### config.mk
export PLATFORM = ihp-sg13g2
export DESIGN_NAME = uart_tx
export DESIGN_NICKNAME = d
export VERILOG_FILES = /design/src/rtl/uart_pkg.sv /design/src/rtl/uart_baud_gen.sv /design/src/rtl/uart_tx.sv
export SDC_FILE = /design/constraint.sdc
export NUM_CORES = 1
export LEC_CHECK = 0
export BUFFER_PORTS_ARGS = -buffer_cell sg13g2_buf_2
export CAP_MARGIN = 25
export CORE_ASPECT_RATIO = 1.1
export CORE_UTILIZATION = 40
export CTS_BUF_LIST = sg13g2_buf_8
export DETAILED_ROUTE_END_ITERATION = 12
export GPL_ROUTABILITY_DRIVEN = 1
export GPL_TIMING_DRIVEN = 0
export PLACE_DENSITY_LB_ADDON = 0.25
export SYNTH_ARGS = -nofsm -noshare
export SYNTH_HDL_FRONTEND = slang
export SYNTH_SLANG_ARGS = --single-unit
### constraint.sdc
create_clock -name clk -period 1.65 [get_ports clk]
set_input_delay 0.0825 -clock clk [delete_from_list [all_inputs] [get_ports clk]]
set_output_delay 0.0825 -clock clk [all_outputs]
set_load 0.01 [all_outputs]
### src/rtl/uart_pkg.sv
// Shared UART definitions for the transmit and receive paths.
package uart_pkg;
   localparam int BAUD_DIV_DEFAULT = 2604;
   localparam int FRAME_BITS       = 10;

   typedef enum logic {IDLE, TX} tx_state_t;
endpackage

### src/rtl/uart_baud_gen.sv
// Bit-period counter: counts 0..BAUD_DIV-1 while enabled and pulses baud_tick on the terminal count.
module uart_baud_gen
   import uart_pkg::*;
#(
   parameter int BAUD_DIV = BAUD_DIV_DEFAULT
) (
   input  logic clk,
   input  logic rst,
   input  logic clr,
   input  logic en,
   output logic baud_tick
);
   localparam int CW = (BAUD_DIV > 1) ? $clog2(BAUD_DIV) : 1;
   localparam logic [CW-1:0] LAST = CW'(BAUD_DIV - 1);

   logic [CW-1:0] cnt_q, cnt_d;

   assign baud_tick = en && (cnt_q == LAST);

   always_comb begin
      cnt_d = cnt_q;
      if (clr)
         cnt_d = '0;
      else if (en)
         cnt_d = baud_tick ? '0 : cnt_q + CW'(1);
   end

   always_ff @(posedge clk) begin
      if (rst) cnt_q <= '0;
      else     cnt_q <= cnt_d;
   end
endmodule

### src/rtl/uart_tx.sv
// 8N1 UART transmitter: one byte per trmt strobe, LSB first, tx driven straight from a register.
module uart_tx
   import uart_pkg::*;
#(
   parameter int BAUD_DIV = BAUD_DIV_DEFAULT
) (
   input  logic       clk,
   input  logic       rst,
   input  logic       trmt,
   input  logic [7:0] tx_data,
   output logic       tx,
   output logic       tx_busy,
   output logic       tx_done
);
   localparam logic [3:0] LAST_BIT = 4'(FRAME_BITS - 1);

   tx_state_t             state_q, state_d;
   logic [FRAME_BITS-1:0] sr_q, sr_d;
   logic [3:0]            bit_q, bit_d;
   logic                  busy_q, busy_d;
   logic                  done_q, done_d;
   logic                  accept;
   logic                  baud_tick;

   uart_baud_gen #(.BAUD_DIV(BAUD_DIV)) u_baud (
      .clk       (clk),
      .rst       (rst),
      .clr       (accept),
      .en        (state_q == TX),
      .baud_tick (baud_tick)
   );

   always_comb begin
      state_d = state_q;
      sr_d    = sr_q;
      bit_d   = bit_q;
      busy_d  = busy_q;
      done_d  = done_q;
      accept  = 1'b0;
      case (state_q)
         IDLE: begin
            if (trmt) begin
               accept  = 1'b1;
               sr_d    = {1'b1, tx_data, 1'b0};
               bit_d   = '0;
               busy_d  = 1'b1;
               done_d  = 1'b0;
               state_d = TX;
            end
         end
         TX: begin
            if (baud_tick) begin
               // Ones shift in behind the frame, so the register is all ones again once the stop bit ends.
               sr_d = {1'b1, sr_q[FRAME_BITS-1:1]};
               if (bit_q == LAST_BIT) begin
                  bit_d   = '0;
                  busy_d  = 1'b0;
                  done_d  = 1'b1;
                  state_d = IDLE;
               end else begin
                  bit_d = bit_q + 4'd1;
               end
            end
         end
         default: state_d = IDLE;
      endcase
   end

   always_ff @(posedge clk) begin
      if (rst) begin
         state_q <= IDLE;
         sr_q    <= '1;
         bit_q   <= '0;
         busy_q  <= 1'b0;
         done_q  <= 1'b0;
      end else begin
         state_q <= state_d;
         sr_q    <= sr_d;
         bit_q   <= bit_d;
         busy_q  <= busy_d;
         done_q  <= done_d;
      end
   end

   // The idle shift register holds all ones, so its LSB is also the idle-high line level.
   assign tx      = sr_q[0];
   assign tx_busy = busy_q;
   assign tx_done = done_q;
endmodule

==> results of run 1 <==
[tightest hold or removal path: cells and delay by family]
| kind | cells | cell delay (ns) |
|---|---|---|
| simple gates | 2 | 0.10 |
| buf+inv | 1 | 0.07 |
[cell usage after synthesis (3+ instances only)]
cell,instances,area (um2)
nand2b_1,7,63.5
a21oi_1,4,36.3
nor2_1,20,145
nand4_1,4,43.5
buf_1,3,21.8
or2_1,7,63.5
mux2_1,13,236
dfrbpq_1,28,1370
o21ai_1,8,72.6
nand3_1,5,45.4
inv_1,3,16.3
nand2_1,9,65.3
nor2b_1,4,36.3
xor2_1,8,116
xnor2_1,4,58.1
[state kept, by name, indices dropped and copies added (netlist names)]
name,count
u_baud.cnt_q,12
tx_busy,1
tx_done,1
sr_q,9
state_q,1
bit_q,4
[layout make-up]
type                    count  area, um2
plain buffers               5       59.9
clock buffers               5        118
fillers                   369       3280
inverters                   3       16.3
multi-input cells         106       1150
flip-flops and latches     28       1370
tie cells                  28        203
repair buffers             17        147
[kinds of logic after synthesis]
group	count (synthesis)
compound gates	15
xor+xnor	12
buf+inv	8
flops	28
mux	13
other cells	1
simple gates	66
[power breakdown]
group	internal [W]	switching (W)	total, W
logic	0.0000458	0.0000449	0.0000907
registers	0.000917	0.00000706	0.000924
clock network	0.000224	0.000153	0.000377
[through the flow]
stage                     power, W  area (um2)  utilization  cells
after floorplan           0.000993        2800            -    170
after global placement     0.00102        2920        0.459    183
after detailed placement   0.00102        2940        0.464    187
after CTS                  0.00140        3060        0.483    192
after global routing       0.00143        3060        0.483    192
final                      0.00139        3060        0.483    192
[how the worst min path moves through the flow]
stage | start | to | cells past startpoint
2_1_floorplan | trmt | state_q | 2
3_3_place_gp | trmt | state_q | 3
3_5_place_dp | trmt | state_q | 3
4_1_cts | trmt | state_q | 3
5_1_grt | trmt | state_q | 3
6_report | trmt | state_q | 3
[per-layer routing]
metal	share of wire	track usage	vias up
Metal3	0.42	0.0671	8
Metal1	-	-	584
Metal4	0.0087	0	0
Metal2	0.57	0.119	473
Metal5	0	0	-
==> impl_metrics.csv, run 1 <==
group,metric,value,unit
yosys,ys.flop_type,"dfrbpq_1",
global_routing,grt_max_degree,9,
power,peakVddDrop,6.40,mV
yosys,synthXorXnorAreaFrac,0.0669,
timing,period_share,0.896,
placed_design,dpl.hpwl,3090,um
timing,finalSetupTns,0,ns
clock_network,holdBufCountCts,0,
timing,final_hold_viol_count,0,
yosys,syn_inst,143,
timing,fmax,0.676,GHz
worst_setup_path,path_cells,"buf_8 -> and4_1 -> nand3_1 -> o21ai_1 -> buf_4 -> buf_1 -> mux2_1 -> or2_1",
timing,drv_slew,0,
yosys,yosysWarnings,1,
worst_setup_path,required,1.68,ns
drt,first_pass_iters,4,
final_layout,mostFrequentLayoutCells,"dfrbpq_1, tiehi, nor2_1, mux2_1, buf_2",
final_layout,antenna_cells,0,
worst_setup_path,critPathMaxStageDelay,0.22,ns
clock_network,post-cts-setup-buffers,0,
yosys,ys_seq_elements,28,
global_routing,track_usage,0.0449,
yosys,synth_simple_gate_area_frac,0.225,
floorplan,initial_core_util,0.410,
floorplan,die_h,120,um
timing,drv_fanout,0,
clock_network,cts_resized,0,
final_layout,layout-drive-gt1-share,0.109,
global_routing,grt_pass1_vias,1106,
drt,ant_nets,0,
worst_setup_path,worst_path_max_delay_cell,"mux2_1",
yosys,synth_compound_area_frac,0.0586,
drt,drcViolationCount,0,
worst_setup_path,cp_top_family,"buffers and inverters",
floorplan,fp-row-count,22,
worst_setup_path,path_class,"flip-flop to flip-flop",
clock_network,clkTransAtPathRegs,0.03,ns
yosys,synth.area.mux_share,0.0907,
timing,period_needed,1.48,ns
worst_setup_path,crit_buf_inv,3,
global_routing,antenna_found_initial,0,
power,pwr_density_cell,454,nW/um2
worst_setup_path,cp_max_fo,8,
global_routing,grt_first_pass_wirelength,6540,um
clock_network,cts_buffers,5,
timing,setup_viol,0,
yosys,ys_types,27,
drt,wl,3920,um
drt,dr_wl_metal3,1660,um
worst_setup_path,startpoint_type,"flip-flop",
timing,relSlewSlack,0.892,
worst_setup_path,ff2ff_setup_slack,0.17,ns
power,p_leak,219,nW
clock_network,clockRootBuffer,"buf_8",
yosys,synth_comb_area_leader,"simple AND/OR/NAND/NOR gates",
placed_design,numPortBuffers,13,
worst_setup_path,reg2regPathDepth,8,
clock_network,clock_latency,0.15,ns
final_layout,syn2layout_area_growth,17.7,%
timing,fin_ws,0.171,ns
worst_setup_path,endpoint,"sr_q[4]",
drt,wl_metal4,34,um
worst_setup_path,crit_start,"state_q",
timing,rsz0062_at_grt,"no",
drt,wl_metal2,2230,um
yosys,syn_area_per_cell,18.2,um2
clock_network,h-tree-depth,2,
drt,routedWlPerCell,20.4,um
clock_network,clock_path_buffers,2,
worst_setup_path,timing.rr.start,"state_q",
floorplan,die_area,13400,um2
worst_setup_path,cp.arrival,1.51,ns
drt,detail_route.vias_per_cell,5.55,
floorplan,die_w,112,um
drt,first_iter_violations,35,
worst_setup_path,critical_path_depth,8,
outcome,status,"completed",
worst_setup_path,r2r-end,"sr_q[4]",
drt,vias,1065,
placed_design,dp_slack,0.181,ns
clock_network,cts.sink_count,28,
worst_hold_path,hp-class,"primary input to flip-flop",
floorplan,core-area,6350,um2
placed_design,gp_congestion,0.436,
flow_run,drv_cap,0,
yosys,seq_area_frac_synth,0.527,
clock_network,cts_tree,"done",
global_routing,grt_overflow,0,
timing,tightest_slew,0.271,ns
yosys,netlist_area,2600,um2
worst_setup_path,crit_path_end_kind,"flip-flop",
floorplan,nWellTaps,0,
timing,whs,0.133,ns
floorplan,io_pins,14,
final_layout,nNetsFinal,205,
timing,fin_worst_skew,0.00359,ns
Note: power is estimated with default switching activity, not from simulation.
==> run 2: changes to the inputs <==
Settings changed: CORE_UTILIZATION 40 to 55.
==> impl_metrics.csv, run 2 (synthesis gave the netlist of run 1 again) <==
group,metric,value,unit
worst_setup_path,worst_path_max_delay_cell,"mux2_1",
floorplan,nWellTaps,0,
worst_setup_path,reg2regPathDepth,8,
timing,drv_fanout,0,
outcome,status,"completed",
global_routing,grt_first_pass_wirelength,6660,um
floorplan,die_area,10800,um2
drt,detail_route.vias_per_cell,5.63,
power,seqPwrFrac,0.667,
drt,wl_metal2,2230,um
final_layout,nNetsFinal,205,
worst_setup_path,crit_buf_inv,3,
clock_network,clock_latency,0.14,ns
placed_design,numPortBuffers,13,
drt,wl_metal4,143,um
worst_setup_path,required,1.68,ns
worst_setup_path,crit_path_end_kind,"flip-flop",
global_routing,grt_pass1_vias,1132,
timing,final_hold_viol_count,0,
timing,fin_worst_skew,0.00211,ns
power,p_leak,103,nW
timing,fin_ws,0.181,ns
global_routing,antenna_found_initial,0,
timing,fmax,0.681,GHz
placed_design,dp_slack,0.191,ns
worst_hold_path,worstHoldStart,"rst",
drt,first_pass_iters,4,
placed_design,gp_congestion,0.436,
timing,finalSetupTns,0,ns
worst_setup_path,cp.arrival,1.50,ns
final_layout,largest-register,"u_baud.cnt_q",
power,p_switching,0.000200,W
timing,drv_slew,0,
clock_network,post-cts-setup-buffers,0,
final_layout,syn2layout_area_growth,17.7,%
final_layout,fin_util,0.690,
floorplan,fp-row-count,18,
clock_network,holdBufCountCts,0,
global_routing,grt_overflow,0,
drt,wl,3830,um
floorplan,core-area,4440,um2
final_layout,multi_input_area,1150,um2
drt,ant_nets,0,
worst_setup_path,timing.rr.start,"state_q",
timing,relSlewSlack,0.899,
floorplan,die_h,107,um
worst_setup_path,critPathMaxStageDelay,0.21,ns
timing,period_share,0.890,
floorplan,initial_core_util,0.586,
timing,period_needed,1.47,ns
worst_setup_path,path_class,"flip-flop to flip-flop",
worst_hold_path,hp-class,"primary input to flip-flop",
placed_design,dpl.hpwl,3020,um
power,combPwrFrac,0.066,
timing,setup_viol,0,
worst_setup_path,startpoint_type,"flip-flop",
timing,rsz0062_at_grt,"no",
worst_hold_path,holdPathEnd,"tx_busy",
final_layout,regArea,1370,um2
drt,drcViolationCount,0,
final_layout,fillers,202,
drt,dr_wl_metal3,1460,um
final_layout,mostFrequentLayoutCells,"dfrbpq_1, tiehi, nor2_1, mux2_1, buf_2",
drt,vias,1080,
floorplan,die_w,101,um
worst_setup_path,ff2ff_setup_slack,0.18,ns
power,peakVddDrop,5.82,mV
power,pwr_density_cell,452,nW/um2
drt,first_iter_violations,73,
clock_network,cts_resized,0,
clock_network,h-tree-depth,2,
worst_setup_path,r2r-end,"sr_q[4]",
flow_run,drv_cap,0,
floorplan,io_pins,14,
worst_hold_path,min_path_cells,3,
global_routing,grt_max_degree,9,
final_layout,antenna_cells,0,
placed_design,dp.cells,187,
drt,routedWlPerCell,20.0,um
power,power.internal,0.00119,W
clock_network,cts_tree,"done",
clock_network,cts_buffers,5,
final_layout,top_regs,"u_baud.cnt_q (12), sr_q (9), bit_q (4)",
clock_network,cts.sink_count,28,
final_layout,final_cells,192,
timing,tightest_slew,0.253,ns
final_layout,fin_area,3060,um2
power,p_clk_frac,0.268,
final_layout,largest_reg_flops,12,
worst_setup_path,cp_top_family,"buffers and inverters",
final_layout,layout-drive-gt1-share,0.109,
power,switching_share,0.144,
clock_network,clock_path_buffers,2,
clock_network,clkTransAtPathRegs,0.03,ns
worst_setup_path,path_cells,"buf_8 -> and4_1 -> nand3_1 -> o21ai_1 -> buf_4 -> buf_1 -> mux2_1 -> or2_1",
worst_setup_path,cp_max_fo,8,
placed_design,place_area,2940,um2
clock_network,clockRootBuffer,"buf_8",
global_routing,track_usage,0.0582,
[run 2: layout make-up]
type                    count  area share
flip-flops and latches     28       0.448
multi-input cells         106       0.374
tie cells                  28      0.0664
repair buffers             17      0.0480
clock buffers               5      0.0385
plain buffers               5      0.0195
inverters                   3     0.00533
[run 2: worst max path at each step]
stage | start | endpoint | cells after the start
after floorplan | state_q | sr_q[2] | 7
after global placement | state_q | sr_q[7] | 7
after global routing | state_q | sr_q[6] | 8
final | state_q | sr_q[4] | 8
after detailed placement | state_q | sr_q[4] | 8
after CTS | state_q | sr_q[4] | 8
[run 2: per-stage QoR]
stage,total power [W],hold WS [ns]
6_report,0.00139,0.149
5_1_grt,0.00143,0.152
4_1_cts,0.00139,0.142
3_5_place_dp,0.00102,0.289
3_3_place_gp,0.00101,0.280
2_1_floorplan,0.000993,0.190
[run 2: worst register-to-register path: cells and delay by family, from the launching register on]
| kind | cells | stage delay, ns |
|---|---|---|
| AND/OR/NAND/NOR | 3 | 0.41 |
| flip-flops | 1 | 0.19 |
| multiplexers | 1 | 0.22 |
| AO/OA/AOI/OAI | 1 | 0.13 |
| buffers and inverters | 3 | 0.41 |
[run 2: power by group through the flow]
| stage | Sequential, W | Clock [W] | Combinational [W] |
|---|---|---|---|
| 5_1_grt | 0.000925 | 0.000404 | 0.000101 |
| 4_1_cts | 0.000924 | 0.000381 | 0.0000895 |
| 2_1_floorplan | 0.000930 | 0 | 0.0000625 |
| 3_3_place_gp | 0.000930 | 0 | 0.0000828 |
| 3_5_place_dp | 0.000932 | 0 | 0.0000886 |
| 6_report | 0.000924 | 0.000371 | 0.0000908 |
[run 2: routing by layer]
metal | GRT usage | share of wire
Metal4 | 0 | 0.037
Metal3 | 0.0770 | 0.38
Metal5 | 0 | 0
Metal2 | 0.167 | 0.58
